--- src/rtl/axis_pool_window_reorder.sv ---
// axis_pool_window_reorder
// Reorders a raster-order pixel stream into 2x2 window order for a
// stride-2 max-pool stage. Top rows are kept in a line buffer of pixel pairs.
// Each completed window is emitted as four beats.
//
// state | meaning
// ------+--------------------------------------------------------------
// TOP   | accepting an even (top) row into the line buffer
// BOT_A | waiting for the even-column pixel of a bottom row
// BOT_B | waiting for the odd-column pixel that completes a window
// EMIT  | presenting the four window beats downstream, input stalled
module axis_pool_window_reorder #(
    parameter int WIDTH = 8,
    parameter int Win   = 28,
    parameter int Hin   = 28,
    parameter int N     = 6
) (
    input  logic             aclk,
    input  logic             areset,
    input  logic [WIDTH-1:0] s_axis_tdata,
    input  logic             s_axis_tvalid,
    output logic             s_axis_tready,
    output logic [WIDTH-1:0] m_axis_tdata,
    output logic             m_axis_tvalid,
    input  logic             m_axis_tready,
    output logic             m_axis_tlast
);

    localparam int CW = ($clog2(Win) < 2) ? 2 : $clog2(Win);
    localparam int RW = ($clog2(Hin) < 1) ? 1 : $clog2(Hin);
    localparam int NW = (N < 2) ? 1 : $clog2(N);
    localparam logic [CW-1:0] COL_LAST = CW'(Win - 1);
    localparam logic [RW-1:0] ROW_LAST = RW'(Hin - 1);
    localparam logic [NW-1:0] CH_LAST  = NW'(N - 1);

    generate
        if ((Win % 2) != 0 || (Hin % 2) != 0 || Win < 2 || Hin < 2) begin : g_bad_dims
            $error("axis_pool_window_reorder: Win and Hin must be even and >= 2");
        end
    endgenerate

    typedef enum logic [1:0] {TOP, BOT_A, BOT_B, EMIT} state_t;

    state_t            state, state_nxt;
    logic [CW-1:0]     col;
    logic [RW-1:0]     row;
    logic [NW-1:0]     ch;
    logic [1:0]        beat;
    logic [WIDTH-1:0]  hold;
    logic [WIDTH-1:0]  data_r, w1, w2, w3;
    logic              last_win, last_r;
    logic [CW-2:0]     pidx;
    logic              accept, fire;
    logic [2*WIDTH-1:0] lbuf [Win/2];

    assign pidx          = col[CW-1:1];
    assign s_axis_tready = !areset && (state != EMIT);
    assign m_axis_tvalid = (state == EMIT);
    assign m_axis_tdata  = data_r;
    assign m_axis_tlast  = last_r;
    assign accept        = s_axis_tvalid && s_axis_tready;
    assign fire          = m_axis_tvalid && m_axis_tready;

    // Next-state decode; column counter has already advanced when EMIT ends,
    // so col == 0 there means the row pair is finished.
    always_comb begin
        state_nxt = state;
        case (state)
            TOP:     if (accept && col == COL_LAST) state_nxt = BOT_A;
            BOT_A:   if (accept) state_nxt = BOT_B;
            BOT_B:   if (accept) state_nxt = EMIT;
            EMIT:    if (fire && beat == 2'd3) state_nxt = (col == '0) ? TOP : BOT_A;
            default: state_nxt = TOP;
        endcase
    end

    // State, position counters, window shift register and tlast.
    always_ff @(posedge aclk) begin
        if (areset) begin
            state    <= TOP;
            col      <= '0;
            row      <= '0;
            ch       <= '0;
            beat     <= '0;
            hold     <= '0;
            data_r   <= '0;
            w1       <= '0;
            w2       <= '0;
            w3       <= '0;
            last_win <= 1'b0;
            last_r   <= 1'b0;
        end else begin
            state <= state_nxt;
            if (accept) begin
                if (col == COL_LAST) begin
                    col <= '0;
                    if (row == ROW_LAST) begin
                        row <= '0;
                        ch  <= (ch == CH_LAST) ? '0 : ch + 1'b1;
                    end else begin
                        row <= row + 1'b1;
                    end
                end else begin
                    col <= col + 1'b1;
                end
                if (!col[0]) hold <= s_axis_tdata;
            end
            if (state == BOT_B && accept) begin
                data_r   <= lbuf[pidx][WIDTH-1:0];
                w1       <= lbuf[pidx][2*WIDTH-1:WIDTH];
                w2       <= hold;
                w3       <= s_axis_tdata;
                last_win <= (col == COL_LAST) && (row == ROW_LAST);
                beat     <= '0;
                last_r   <= 1'b0;
            end else if (fire) begin
                data_r <= w1;
                w1     <= w2;
                w2     <= w3;
                beat   <= beat + 2'd1;
                last_r <= (beat == 2'd2) && last_win;
            end
        end
    end

    // Line buffer write: the pair is stored once its odd-column pixel arrives.
    always_ff @(posedge aclk) begin
        if (state == TOP && accept && col[0]) lbuf[pidx] <= {s_axis_tdata, hold};
    end

endmodule

--- config.mk ---
export PLATFORM = asap7
export DESIGN_NAME = axis_pool_window_reorder
export DESIGN_NICKNAME = d
export VERILOG_FILES = /design/src/rtl/axis_pool_window_reorder.sv
export SDC_FILE = /design/constraint.sdc
export NUM_CORES = 1
export LEC_CHECK = 0
export BUFFER_PORTS_ARGS = -buffer_cell BUFx3_ASAP7_75t_R
export CORE_MARGIN = 0.5
export CORE_UTILIZATION = 35
export CORNER = BC
export DETAILED_ROUTE_END_ITERATION = 10
export SETUP_SLACK_MARGIN = 20.0
export SLEW_MARGIN = 20
export SYNTH_ARGS = -nofsm -noshare
export SYNTH_HDL_FRONTEND = slang
export SYNTH_SLANG_ARGS = --single-unit
export TNS_END_PERCENT = 5
--- constraint.sdc ---
# times in ps, capacitances in fF
create_clock -name aclk -period 290 [get_ports aclk]
set_input_delay 58 -clock aclk [delete_from_list [all_inputs] [get_ports aclk]]
set_output_delay 58 -clock aclk [all_outputs]
set_load 0.5 [all_outputs]
--- asap7_excerpts/config.mk ---
# Excerpt of asap7/config.mk
# The design's config.mk overrides what is set with ?=.
export DONT_USE_CELLS          = *x1p*_ASAP7* *xp*_ASAP7*
export DONT_USE_CELLS          += SDF* ICG*
export IO_PLACER_H             ?= M4
export IO_PLACER_V             ?= M5
export PLACE_DENSITY ?= 0.60
export MIN_ROUTING_LAYER       ?= M2
export MIN_CLK_ROUTING_LAYER   ?= M4
export MAX_ROUTING_LAYER       ?= M7
--- asap7_excerpts/tech.lef ---
# Excerpt of asap7/lef/asap7_tech_1x_201209.lef
LAYER M2
  TYPE ROUTING ;
  DIRECTION HORIZONTAL ;
  WIDTH 0.018 ;
  PITCH 0.045 0.036 ;
END M2
LAYER M3
  TYPE ROUTING ;
  DIRECTION VERTICAL ;
  PITCH 0.036 ;
  WIDTH 0.018 ;
END M3
LAYER M4
  TYPE ROUTING ;
  DIRECTION HORIZONTAL ;
  PITCH 0.048 ;
  WIDTH 0.024 ;
END M4
LAYER M5
  TYPE ROUTING ;
  DIRECTION VERTICAL ;
  PITCH 0.048 ;
  WIDTH 0.024 ;
END M5
LAYER M6
  TYPE ROUTING ;
  DIRECTION HORIZONTAL ;
  PITCH 0.064 ;
  WIDTH 0.032 ;
END M6
LAYER M7
  TYPE ROUTING ;
  DIRECTION VERTICAL ;
  PITCH 0.064 ;
  WIDTH 0.032 ;
  TYPE ROUTING ;
  DIRECTION VERTICAL ;
END M7
# Excerpt of asap7/lef/asap7sc7p5t_28_R_1x_220121a.lef
SITE asap7sc7p5t
  CLASS CORE ;
  SIZE 0.054 BY 0.270 ;
END asap7sc7p5t
--- asap7_excerpts/setRC.tcl ---
# Excerpt of asap7/setRC.tcl
# kohm/um and fF/um, for estimates until the routed wires are extracted.
set_layer_rc -layer M2 -resistance 4.62311E-02 -capacitance 1.84542E-01
set_layer_rc -layer M3 -resistance 3.63251E-02 -capacitance 1.53955E-01
set_layer_rc -layer M4 -resistance 2.03083E-02 -capacitance 1.89434E-01
set_layer_rc -layer M5 -resistance 1.93005E-02 -capacitance 1.71593E-01
set_layer_rc -layer M6 -resistance 1.18619E-02 -capacitance 1.76146E-01
set_layer_rc -layer M7 -resistance 1.25311E-02 -capacitance 1.47030E-01
set_wire_rc -signal -resistance 3.23151E-02 -capacitance 1.73323E-01
set_wire_rc -clock -resistance 5.13971E-02 -capacitance 1.44549E-01
--- asap7_excerpts/cells.lib ---
/* Parts of the Liberty data used for synthesis and timing (excerpt, values as in the source). It
   holds, for a selection of cell families, the type with the most total area after synthesis (run
   1). It also covers part of the worst setup path after layout (run 1). Some of that path's arcs
   have their delay table, in full. All files have the units and conditions of the first. Other
   cells, attributes and tables are omitted. */
/* asap7/lib/NLDM/asap7sc7p5t_AO_RVT_FF_nldm_211120.lib.gz */
library (asap7sc7p5t_AO_RVT_FF_nldm_211120) {
  delay_model : table_lookup;
  capacitive_load_unit (1,ff);
  leakage_power_unit : "1pW";
  time_unit : "1ps";
  voltage_unit : "1V";
  nom_temperature : 0;
  nom_voltage : 0.77;
  operating_conditions (PVT_0P77V_0C) {
    process : 1;
    temperature : 0;
    voltage : 0.77;
  }
  cell (AOI21x1_ASAP7_75t_R) {
    area : 0.11664;
    leakage_power () {
      value : 80.7926;
    }
    pin (Y) {
      direction : output;
      function : "(!A1 * !B) + (!A2 * !B)";
    }
    pin (A1) {
      direction : input;
      capacitance : 1.23979;
    }
    pin (A2) {
      direction : input;
      capacitance : 1.08977;
    }
    pin (B) {
      direction : input;
      capacitance : 1.24162;
    }
  }
}
/* asap7/lib/NLDM/asap7sc7p5t_INVBUF_RVT_FF_nldm_220122.lib.gz */
library (asap7sc7p5t_INVBUF_RVT_FF_nldm_211120) {
  lu_table_template (delay_template_7x7_x1) {
    variable_1 : input_net_transition;
    variable_2 : total_output_net_capacitance;
  }
  cell (BUFx6f_ASAP7_75t_R) {
    area : 0.1458;
    pin (Y) {
      direction : output;
      function : "A";
      timing () {
        related_pin : "A";
        timing_sense : positive_unate;
        timing_type : combinational;
        cell_fall (delay_template_7x7_x1) {
          index_1 ("5, 10, 20, 40, 80, 160, 320");
          index_2 ("2.88, 5.76, 11.52, 23.04, 46.08, 92.16, 184.32");
          values ( \
            "11.6621, 13.293, 16.0337, 20.8956, 30.1405, 48.369, 84.7359", \
            "13.3651, 14.9841, 17.745, 22.5971, 31.841, 50.0699, 86.4332", \
            "16.4406, 18.0847, 20.795, 25.6444, 34.9128, 53.1437, 89.5148", \
            "20.8547, 22.59, 25.426, 30.38, 39.6808, 57.9089, 94.2168", \
            "27.0463, 28.9333, 31.9833, 37.1106, 46.4456, 64.7215, 101.006", \
            "35.7222, 37.8226, 41.1084, 46.4533, 55.8543, 74.0139, 110.301", \
            "48.2373, 50.5824, 54.2681, 60.1279, 69.7688, 87.9994, 124.265" \
          );
        }
      }
    }
    pin (A) {
      direction : input;
      capacitance : 1.33316;
    }
  }
}
/* asap7/lib/NLDM/asap7sc7p5t_OA_RVT_FF_nldm_211120.lib.gz */
library (asap7sc7p5t_OA_RVT_FF_nldm_211120) {
  cell (OA21x2_ASAP7_75t_R) {
    area : 0.10206;
    leakage_power () {
      value : 118.393;
    }
    pin (Y) {
      direction : output;
      function : "(A1 * B) + (A2 * B)";
    }
    pin (A1) {
      direction : input;
      capacitance : 0.618357;
    }
    pin (A2) {
      direction : input;
      capacitance : 0.64849;
    }
    pin (B) {
      direction : input;
      capacitance : 0.636321;
    }
  }
}
/* asap7/lib/NLDM/asap7sc7p5t_SIMPLE_RVT_FF_nldm_211120.lib.gz */
library (asap7sc7p5t_SIMPLE_RVT_FF_nldm_250407) {
  cell (AND2x2_ASAP7_75t_R) {
    area : 0.08748;
    cell_leakage_power : 91.3895;
    leakage_power () {
      value : 91.3895;
    }
    pin (Y) {
      direction : output;
      function : "(A * B)";
    }
    pin (A) {
      direction : input;
      capacitance : 0.565527;
    }
    pin (B) {
      direction : input;
      capacitance : 0.577011;
    }
  }
  cell (NAND2x1_ASAP7_75t_R) {
    area : 0.08748;
    cell_leakage_power : 73.0228;
    leakage_power () {
      value : 73.0228;
    }
    pin (Y) {
      direction : output;
      function : "(!A) + (!B)";
    }
    pin (A) {
      direction : input;
      capacitance : 1.07898;
    }
    pin (B) {
      direction : input;
      capacitance : 1.08055;
    }
  }
}
/* asap7/lib/NLDM/asap7sc7p5t_SEQ_RVT_FF_nldm_220123.lib */
library (asap7sc7p5t_SEQ_RVT_FF_nldm_220123) {
  lu_table_template (delay_template_7x7) {
    variable_1 : input_net_transition;
    variable_2 : total_output_net_capacitance;
  }
  cell (DFFHQNx1_ASAP7_75t_R) {
    area : 0.2916;
    leakage_power () {
      value : 150.698;
    }
    pin (QN) {
      direction : output;
      function : "IQN";
      timing () {
        related_pin : "CLK";
        timing_sense : non_unate;
        timing_type : rising_edge;
        cell_rise (delay_template_7x7) {
          index_1 ("5, 10, 20, 40, 80, 160, 320");
          index_2 ("0.72, 1.44, 2.88, 5.76, 11.52, 23.04, 46.08");
          values ( \
            "33.7549, 37.0862, 42.5329, 51.6495, 67.6078, 98.0141, 158.312", \
            "35.3278, 38.6193, 44.0722, 53.2093, 69.1807, 99.5755, 159.863", \
            "37.8917, 41.225, 46.6707, 55.7888, 71.7458, 102.15, 162.447", \
            "41.5975, 44.9369, 50.3807, 59.4977, 75.4545, 105.863, 166.15", \
            "46.4214, 49.7606, 55.2055, 64.3239, 80.2705, 110.691, 170.977", \
            "52.6827, 56.0193, 61.4665, 70.5944, 86.5556, 116.977, 177.287", \
            "60.1412, 63.481, 68.9239, 78.0464, 94.0076, 124.42, 184.711" \
          );
        }
      }
    }
    pin (CLK) {
      direction : input;
      capacitance : 0.52201;
    }
    pin (D) {
      direction : input;
      capacitance : 0.62135;
    }
    ff (IQN,IQNN) {
      clocked_on : "CLK";
      next_state : "!D";
    }
  }
}
The excerpt's cells in the synthesized netlist (run 1)

Cells by type:

| library cell                  | number | area of all instances (sq um) |
|---|---|---|
| DFFHQNx1                      | 284    | 82.814 |
| NAND2x1                       | 210    | 18.371 |
| AOI21x1                       | 112    | 13.064 |
| OA21x2                        | 127    | 12.962 |
| AND2x2                        | 135    | 11.810 |
| BUFx6f                        | 8      | 1.166 |
| types not in the excerpt (32) | 597    | 55.943 |
| total                         | 1473   | 196.130 |

Cell delays on the worst setup path of the routed design (run 1)

Extracted parasitics: loads include the wires, and delays are computed at the effective capacitance, not at the whole load.

Kind: reg-to-output
Clock arrival at the launching flip-flop: 65.1 ps

Arc by arc:

| library cell | timing arc | edge in and out | wire delay to the input (ps) | input transition (ps) | fanout | load capacitance (fF) | arc delay (ps) |
|---|---|---|---|---|---|---|---|
| DFFHQNx1     | CLK to QN  | rise to rise    | 0.0                          | 13.8                  | 2      | 1.63                  | 40.3 |
| BUFx3        | A to Y     | rise to rise    | 0.1                          | 18.5                  | 5      | 5.47                  | 19.5 |
| NOR2x1       | A to Y     | rise to fall    | 0.3                          | 14.7                  | 4      | 4.73                  | 19.3 |
| BUFx6f       | A to Y     | fall to fall    | 0.6                          | 32.1                  | 27     | 22.36                 | 23.7 |
| BUFx3        | A to Y     | fall to fall    | 9.9                          | 39.6                  | 1      | 0.58                  | 20.3 |

Arrival: 199.2 ps
Data required time: 232.0 ps
Setup slack: 32.8 ps

==> results of run 1 <==
-- final cells by class --
cell class,count,share of cell area (%)
inverter,80,1.749
clock buffer,26,3.009
sequential,284,40.91
clock inverter,1,0.03600
tap,174,2.505
timing repair buffer,69,3.405
multi-input combinational,974,48.39
-- synth_stat cells (20+ instances only) --
cell,count
AND2x2,135
OA21x2,127
BUFx2,96
AOI21x1,112
AO21x1,85
OR3x1,21
OR2x2,31
DFFHQNx1,284
AND3x1,31
OA211x2,87
NAND2x1,210
NOR2x1,30
INVx1,78
BUFx3,20
-- cells in the final DEF, fill, tap and decap left out, types with 2 or more instances in the layout --
cell / n
DFFHQNx1: 282
NAND2x1: 210
AND2x2: 135
OA21x2: 127
AOI21x1: 112
OA211x2: 87
AO21x1: 85
INVx1: 78
BUFx3: 53
AND3x1: 31
OR2x2: 31
NOR2x1: 30
OR3x1: 21
OAI21x1: 19
BUFx6f: 15
AO221x1: 14
BUFx16f: 14
OR4x1: 12
AND2x4: 12
AOI221x1: 12
AND4x1: 9
OR5x1: 8
BUFx4f: 6
OR4x2: 5
AND5x1: 4
BUFx8: 3
BUFx2: 3
INVx3: 2
AND5x2: 2
XNOR2x2: 2
DFFHQNx2: 2
-- where the power goes --
part           switching [uW]  internal, uW  leakage [uW]
clock network             521           570       0.00591
registers                65.1          1560        0.0398
logic                     127           157        0.0996
total                     712          2290         0.145
-- how the worst min path moves through the flow --
stage | startpoint | endpoint | slack [ps] | depth (start not counted)
6_report | areset | col[0] | 15 | 3
3_3_place_gp | lbuf[4][4] | lbuf[4][4] | 35 | 1
4_1_cts | areset | col[0] | 0.1 | 2
5_1_grt | areset | col[0] | 12 | 3
2_1_floorplan | row[4] | row[4] | 34 | 1
3_5_place_dp | lbuf[4][3] | lbuf[4][3] | 36 | 1
-- worst register-to-register path, stage by stage (launching register included) --
cell and delay, ps:
DFFHQNx2 53, BUFx6f 27, AND2x2 79, AO21x1 18
AOI221x1 14, AO21x1 24, OA211x2 24
-- timing repair --
action / 4_1_cts / 5_1_grt
setup buffers: 0 / 1
resized for setup: 3 / 1
pin swaps: 0 / 0
setup endpoints to repair: 2 / 2
hold buffers: 0 / 1
cloned: 0 / 0
endpoints found under the hold margin: 0 / 1
-- flip-flops by register name (all words and copies together), names as in the netlist, 5 cells and up, named ones only --
signal        count
w1                8
row               5
lbuf            224
hold              8
w2                8
m_axis_tdata      8
w3                8
col               5
-- cell families after synthesis --
| family | count (synthesis) | synth area share (%) |
|---|---|---|
| buffers and inverters | 215 | 7.813 |
| xor gates and xnor gates | 3 | 0.2453 |
| AOI/OAI and AO/OA | 458 | 25.79 |
| and+or+nand+nor | 513 | 23.93 |
| DFF | 284 | 42.22 |
-- per-layer routing --
metal	track usage [%]	part of all wire [%]	vias up
M6	0	0	0
M4	1.582	7.0	36
M3	14.65	46	478
M7	0	0	-
M5	0.9138	1.2	0
M2	20.15	46	6948
M1	-	-	4865
-- through the flow --
step	cell area (um^2)	setup WS [ps]
3_3_place_gp	196.1	32.56
6_report	202.5	32.78
2_1_floorplan	196.1	69.40
3_5_place_dp	196.1	31.10
4_1_cts	202.3	23.32
5_1_grt	202.5	23.99
==> metrics.md, run 1 <==
| Metric | Value |
|---|---|
| Overflow after GRT | 0 |
| Worst path depth | 4 |
| Max H-tree Level | 1 |
| Root buffer cell | BUFx8 |
| Routed vias | 12327 |
| Nets | 1437 |
| Worst hold path type | input pin to flop |
| Total core area | 554.3 um^2 |
| Clock Latency Late Sink | 68 ps |
| Die W | 24.67 um |
| Final slew viol count | 0 |
| Final worst-path cycle share | 88.70% |
| CP most frequent cell | BUFx3 |
| DIE HEIGHT | 24.67 um |
| Max Fanout on Critical Path | 27 |
| Yosys top cell area share | 42.22% |
| Area Growth Syn to Fin | 3.256% |
| Mapped cell area | 196.1 um^2 |
| Leading area contributor after synthesis | DFFHQNx1 |
| Synthesis-stage register bit count | 284 |
| Reg2Reg Setup Slack | 44 ps |
| R2R cell count | 6 |
| Power density over the cells | 14820 nW/um^2 |
| Die Area | 608.7 um^2 |
| Leak Pwr | 0.1453 uW |
| Register area share after synthesis | 42.22% |
| Worst Tran Pin Value | 149.4 ps |
| Rel. slew slack | 53.30% |
| Max incr delay on CP | 40 ps |
| Share of layout cells above drive strength 1 | 35.22% |
| Min cycle time layout | 257.2 ps |
| Antenna Violating Nets Remaining | 0 |
| Wire length on M2 | 1803 um |
| CTS tree | built |
| First-pass GRT wire length | 6045 um |
| Worst Skew | 8.045 ps |
| Overall power | 3002 uW |
| Initial core utilization | 35.38% |
| Drt first pass iters | 4 |
| RSZ-0062 raised after global routing | no |
| Vias in the first global route | 11012 |
| Largest net degree at the start of global routing | 62 |
| DR WL M3 | 1807 um |
| R2R Path End | w1[2] |
| VDD IR-drop max | 4.764 mV |
| CP delay by family, top | buffers and inverters |
| Crit. Startpoint | state[1] |
| Crit Path Category | flop to primary output |
| CP max-delay cell | DFFHQNx1 |
| Hold WS | 15.48 ps |
| Clk buf depth | 3 |
| Worst setup endpoint | m_axis_tvalid |
| Finished Core Util | 36.53% |
| DP HPWL | 2722 um |
| Syn Area/Cell | 0.1332 um^2 |
| Fin cells | 1608 |
| CTS buffer count | 16 |
| Final count of hold timing violations | 0 |
| # fillers | 2564 |
| Max-cap viol count | 0 |
| Area contributors post-synth | DFFHQNx1 42%, NAND2x1 9.4%, AOI21x1 6.7% |
| Clk pin slew, worst setup/hold paths | 15 ps |
| Async set-reset flop share out of synthesis | 0% |
| FF/Latch Area | 82.84 um^2 |
| WL/cell | 2.447 um |
| Row count | 87 |
| Synth unique cells | 38 |
| Crit path buf inv count | 3 |
| Routed WL | 3934 um |
| Tot GR Track Use | 7.652% |
| Final setup vio count | 0 |
| DRC | 0 |
| Post-Syn Instances | 1473 |
| Clock sink total | 284 |
| Syn Nets | 1485 |
| Vias per cell | 7.666 |
| Multi-input combinational cell area | 97.99 um^2 |
| Status | completed |
| Ports | 23 |
| Fmax | 3888 MHz |
| Data required, critical path | 232 ps |
| Ys flop type | DFFHQNx1 |
| CP Data Arrival Time | 199 ps |
| DR iter-0 viols | 297 |
| YS warnings | 1 |
| WL M4 | 277 um |
| # diodes | 0 |
| Setup total negative slack | 0 ps |
| Placer Congestion | 0.5582 |
| PortBufs | 22 |
| Crit end category | primary output |
| Inst Count DP | 1579 |
| Critical Path Start Type | flop |
| Cell Chain, Critical Path | BUFx3 -> NOR2x1 -> BUFx6f -> BUFx3 |
Power figures use the tool's default switching activity.
==> run 2, diff against run 1 <==
==> constraint.sdc (replaced) <==
# times in ps, capacitances in fF
create_clock -name aclk -period 325 [get_ports aclk]
set_input_delay 65 -clock aclk [delete_from_list [all_inputs] [get_ports aclk]]
set_output_delay 65 -clock aclk [all_outputs]
set_load 0.5 [all_outputs]
==> run 2 against run 1 <==
- highest routed layer unchanged
- largest power group unchanged
- flip-flop and latch count unchanged
- sequential share of layout area up 0.34 points
- worst setup slack better by 16 ps
- combinational power down 12%
- non-clock buffer count down 13
- utilization down 0.31 points
- total power down 10%
- cell area down 0.83%
- die area unchanged
==> metrics.md, run 2 (synthesis results as in run 1) <==
| Metric | Value |
|---|---|
| Leak Pwr | 0.1419 uW |
| Largest net degree at the start of global routing | 46 |
| VDD IR-drop max | 4.462 mV |
| Ports | 23 |
| Placer Congestion | 0.5437 |
| DRC | 0 |
| # fillers | 2565 |
| WL/cell | 2.616 um |
| Drt first pass iters | 4 |
| Crit. Startpoint | state[1] |
| Clk pin slew, worst setup/hold paths | 12 ps |
| CTS Hold Bufs | 0 |
| RSZ-0062 raised after global routing | no |
| Wire length on M2 | 1914 um |
| Worst Skew | 7.267 ps |
| Vias in the first global route | 10810 |
| Post-CTS setup buffers | 0 |
| Commonest cells after routing, fill and taps aside | 283 x DFFHQNx1, 210 x NAND2x1, 135 x AND2x2, 127 x OA21x2, 112 x AOI21x1 |
| Clock Latency Late Sink | 68 ps |
| Power density over the cells | 13420 nW/um^2 |
| Fin cells | 1595 |
| Die W | 24.67 um |
| Tot GR Track Use | 8.101% |
| Routed WL | 4173 um |
| Max reg flops | 224 |
| Crit Path Category | flop to primary output |
| Commonest non-fill, non-tap cell in the layout | DFFHQNx1 |
| Top reg by flops | lbuf |
| Critical R2R Launch | col[1] |
| Min cycle time layout | 276.6 ps |
| Total core area | 554.3 um^2 |
| Final slew viol count | 0 |
| Crit end category | primary output |
| PortBufs | 22 |
| Initial core utilization | 35.38% |
| Setup total negative slack | 0 ps |
| Final setup vio count | 0 |
| Row count | 87 |
| Clk buf depth | 3 |
| Status | completed |
| WL M4 | 273 um |
| Worst hold path type | input pin to flop |
| Hold WS | 13.74 ps |
| Clock sink total | 284 |
| Root buffer cell | BUFx8 |
| Max Fanout on Critical Path | 29 |
| Critical Path Start Type | flop |
| DP HPWL | 2760 um |
| Die Area | 608.7 um^2 |
| Reg2Reg Setup Slack | 71 ps |
| DR iter-0 viols | 250 |
| CTS buffer count | 17 |
| CP Data Arrival Time | 212 ps |
| Max-cap viol count | 0 |
| Inst Count DP | 1568 |
| DIE HEIGHT | 24.67 um |
| CTS tree | built |
| # diodes | 0 |
| Max H-tree Level | 1 |
| Post_cts resized | 0 |
| Overflow after GRT | 0 |
| Routed vias | 12484 |
| First-pass GRT wire length | 6245 um |
| Area Growth Syn to Fin | 2.394% |
| Fmax | 3615 MHz |
| Antenna Violating Nets Remaining | 0 |
| Nets | 1425 |
| Share of layout cells above drive strength 1 | 34.55% |
| Rel. slew slack | 54.01% |
| Data required, critical path | 260 ps |
| R2R Path End | lbuf[6][8] |
| Vias per cell | 7.827 |
| R2R cell count | 5 |
| Worst Tran Pin Value | 147.2 ps |
| Worst setup endpoint | m_axis_tvalid |
| Final count of hold timing violations | 0 |
| DR WL M3 | 1934 um |
| Final worst-path cycle share | 85.12% |
## run 2: cell count changes in the layout (fill, tap and decap cells not counted)
cell	delta
DFFHQNx2	-1
BUFx12	+1
BUFx4f	-1
INVx3	-1
BUFx6f	-12
DFFHQNx1	+1
BUFx2	-1
INVx5	+1
## run 2: report_power, final
group          switching, uW  leakage, uW  total (uW)  internal [uW]
sequential              59.9       0.0398        1450           1390
clock                    468      0.00608         991            523
combinational            112       0.0961         250            139
total                    639        0.142        2700           2060
## run 2: how the worst min path moves through the flow
stage               startpoint    endpoint  slack, ps  cells after the start
finish                  areset      col[0]         14                      2
global route            areset      col[0]         11                      2
CTS                     areset      col[0]         11                      2
detailed placement  lbuf[0][4]  lbuf[0][4]         36                      1
global placement    lbuf[0][3]  lbuf[0][3]         35                      1
floorplan               row[4]      row[4]         34                      1
## run 2: final cells by class
type	instances	area [um^2]	area share, %
repair buffers	56	5.074	2.526
inverters	80	3.543	1.764
multi-input cells	974	97.99	48.79
well taps	174	5.074	2.526
clock buffers	26	6.211	3.093
clock inverters	1	0.1021	0.05082
flip-flops and latches	284	82.83	41.24
## run 2: metrics by stage
step           instance area, um^2  total power [uW]  utilization, %  setup WS [ps]
2_1_floorplan                196.1              1713               -          97.40
3_3_place_gp                 194.5              1749           35.09          55.69
3_5_place_dp                 194.5              1751           35.09          53.85
4_1_cts                      200.8              2710           36.23          51.95
5_1_grt                      200.8              2755           36.23          43.13
6_report                     200.8              2696           36.23          48.36
## run 2: routing by layer
layer / global-route usage (%) / vias up / part of all wire (%)
M6: 0 / 0 / 0
M1: - / 4840 / -
M4: 1.208 / 45 / 6.5
M5: 1.032 / 0 / 1.2
M3: 15.40 / 487 / 46
M2: 21.85 / 7112 / 46
M7: 0 / - / 0
## run 2: worst max-delay path, stage by stage (launching register included)
cell and delay [ps]:
DFFHQNx1 58, NOR2x1 19, BUFx3 27, BUFx3 25
==> run 3, diff against run 2 <==
--- a/config.mk
+++ b/config.mk
@@ -5,6 +5,7 @@
 export SDC_FILE = /design/constraint.sdc
 export NUM_CORES = 1
 export LEC_CHECK = 0
+export ABC_AREA = 1
 export BUFFER_PORTS_ARGS = -buffer_cell BUFx3_ASAP7_75t_R
 export CORE_MARGIN = 0.5
 export CORE_UTILIZATION = 35
==> run 3 against run 2 <==
- sequential share of layout area is 8.4 points lower
- highest routed layer unchanged
- synthesized area increased by 25%
- largest power group unchanged
- critical endpoint is now lbuf[9][13]
- flip-flop and latch count stayed put
- synthesized cell count rose by 31%
- clock skew decreased by 0.28 ps
- worst setup slack worse by 8.7 ps
- non-clock buffer count is 24 higher
- total power grew 6.6%
- global-route usage grew 0.45 points
==> metrics.md, run 3 <==
| Metric | Value |
|---|---|
| Post-CTS setup buffers | 0 |
| Commonest cells post-synth | 287 x AOI21x1, 284 x DFFHQNx1, 253 x INVx1 |
| Share of layout cells above drive strength 1 | 12.14% |
| Leak Pwr | 0.1538 uW |
| Yosys top cell area share | 33.70% |
| Register area share after synthesis | 33.70% |
| Crit Path Category | flop to flop |
| Critical R2R Launch | state[1] |
| CTS Hold Bufs | 0 |
| Critical Path Start Type | flop |
| Reg2Reg Setup Slack | 40 ps |
| Synth unique cells | 31 |
| Hold Path Stages | 3 |
| Ports | 23 |
| Final setup vio count | 0 |
| Clk pin slew, worst setup/hold paths | 16 ps |
| CTS buffer count | 17 |
| DIE HEIGHT | 27.50 um |
| Die Area | 756.0 um^2 |
| R2R cell count | 5 |
| Max Fanout on Critical Path | 47 |
| Post_cts resized | 0 |
| DR iter-0 viols | 217 |
| Overall power | 2873 uW |
| Root buffer cell | BUFx8 |
| Largest net degree at the start of global routing | 73 |
| Wire length on M2 | 2182 um |
| Async set-reset flop share out of synthesis | 0% |
| Finished Core Util | 36.43% |
| Hold path endpoint | lbuf[6][12] |
| Clock Latency Late Sink | 69 ps |
| Syn Area/Cell | 0.1274 um^2 |
| Fraction of the mapped netlist area in compound gates | 26.79% |
| Max H-tree Level | 1 |
| Leading area contributor after synthesis | DFFHQNx1 |
| Max reg flops | 224 |
| Top reg by flops | lbuf |
| WL M4 | 350 um |
| RSZ-0062 raised after global routing | no |
| Syn Nets | 1940 |
| R2R Path End | lbuf[9][13] |
| Worst hold path type | input pin to flop |
| Area contributors post-synth | DFFHQNx1 34%, AOI21x1 14%, NOR3x1 12% |
| Status | completed |
| Inst Count DP | 2075 |
| Synthesis-stage register bit count | 284 |
| Worst Tran Pin Value | 175.6 ps |
| Fin cells | 2105 |
| Final slew viol count | 0 |
| WL/cell | 2.567 um |
| Vias in the first global route | 14241 |
| Power density over the cells | 11400 nW/um^2 |
| Placer Congestion | 0.5416 |
| Mapped cell area | 245.7 um^2 |
| Area share of fa/ha/maj cells after synthesis | 0% |
| Post-Syn Instances | 1928 |
| Vias per cell | 7.457 |
| Drt first pass iters | 4 |
| Final count of hold timing violations | 0 |
| XOR/XNOR Fraction of Synth Area | 0.1958% |
| Fmax | 3505 MHz |
| Min cycle time layout | 285.3 ps |
| Data required, critical path | 380 ps |
| Tot GR Track Use | 8.546% |
| DP HPWL | 3343 um |
| Max-cap viol count | 0 |
| Routed WL | 5403 um |
| Clk buf depth | 3 |
| Hold Crit Start | s_axis_tdata[4] |
| Initial core utilization | 35.53% |
| Routed vias | 15697 |
| # diodes | 0 |
| Area Growth Syn to Fin | 2.528% |
| Worst Skew | 6.992 ps |
| VDD IR-drop max | 7.100 mV |
| Total core area | 691.6 um^2 |
| Commonest non-fill, non-tap cell in the layout | AOI21x1 |
| DRC | 0 |
| First-pass GRT wire length | 8137 um |
| Nets | 1863 |
| Antenna Violating Nets Remaining | 0 |
| Commonest cells after routing, fill and taps aside | 287 x AOI21x1, 282 x DFFHQNx1, 248 x INVx1, 248 x NOR2x1, 177 x NOR3x1 |
| Count leader, synth | AOI21x1 |
| Row count | 97 |
| DR WL M3 | 2800 um |
| Largest family of logic cells by synthesized area | simple AND/OR/NAND/NOR gates |
| Die W | 27.50 um |
| Final worst-path cycle share | 87.78% |
| YS warnings | 1 |
| Ys flop type | DFFHQNx1 |
| Setup total negative slack | 0 ps |
| Crit end category | flop |
| Overflow after GRT | 0 |
| Clock sink total | 284 |
| Simple-gate area share of the yosys netlist | 27.98% |
| CP Data Arrival Time | 340 ps |
| PortBufs | 22 |
| CTS tree | built |
| Rel. slew slack | 45.11% |
run 3: worst max-delay path: stages, from the launching register on:
cell      delay [ps]
DFFHQNx1          57
AND2x2            56
NAND3x2           36
BUFx6f            33
NOR3x1            25
NOR2x1            11
run 3: where the power goes:
group,internal (uW),switching [uW]
clock,548,488
sequential,1410,32.0
combinational,149,247
total,2110,767
run 3: through the flow:
step / hold WS [ps] / cell area (um^2) / setup WS, ps
detailed placement: 34.67 / 245.2 / 57.08
CTS: 26.79 / 251.9 / 61.55
global route: 25.85 / 251.9 / 34.86
global placement: 34.42 / 245.2 / 53.87
finish: 29.89 / 251.9 / 39.70
floorplan: 33.69 / 245.7 / 93.82
run 3: area by class of cell:
cell class                 count  area (um^2)
clock buffer                  28        6.474
tap                          243        7.086
fill                        3183        439.6
timing repair buffer          80        8.398
sequential                   284        82.86
inverter                     257        11.39
clock inverter                 2       0.2187
multi-input combinational   1211        135.5
run 3: metal layers:
metal  share of wire [%]  vias up  global-route usage [%]
M7                     0        -                       0
M6                     0        0                       0
M5                   1.3        0                   1.021
M4                   6.5       47                   1.043
M3                    52      639                   18.67
M2                    40     8975                   20.42
M1                     -     6036                       -
run 3: worst max path at each step:
| stage | startpoint | to | slack [ps] | cells past startpoint |
|---|---|---|---|---|
| 5_1_grt | state[1] | lbuf[10][9] | 35 | 5 |
| 4_1_cts | state[1] | lbuf[9][13] | 62 | 5 |
| 3_3_place_gp | s_axis_tvalid | lbuf[10][13] | 54 | 7 |
| 6_report | state[1] | lbuf[9][13] | 40 | 5 |
| 2_1_floorplan | areset | lbuf[3][10] | 94 | 9 |
| 3_5_place_dp | areset | lbuf[4][11] | 57 | 9 |
run 3: cell families after synthesis:
| kind of cell | count (synthesis) |
|---|---|
| buffers and inverters | 433 |
| DFF | 284 |
| and+or+nand+nor | 627 |
| AOI/OAI and AO/OA | 581 |
| xor gates and xnor gates | 3 |
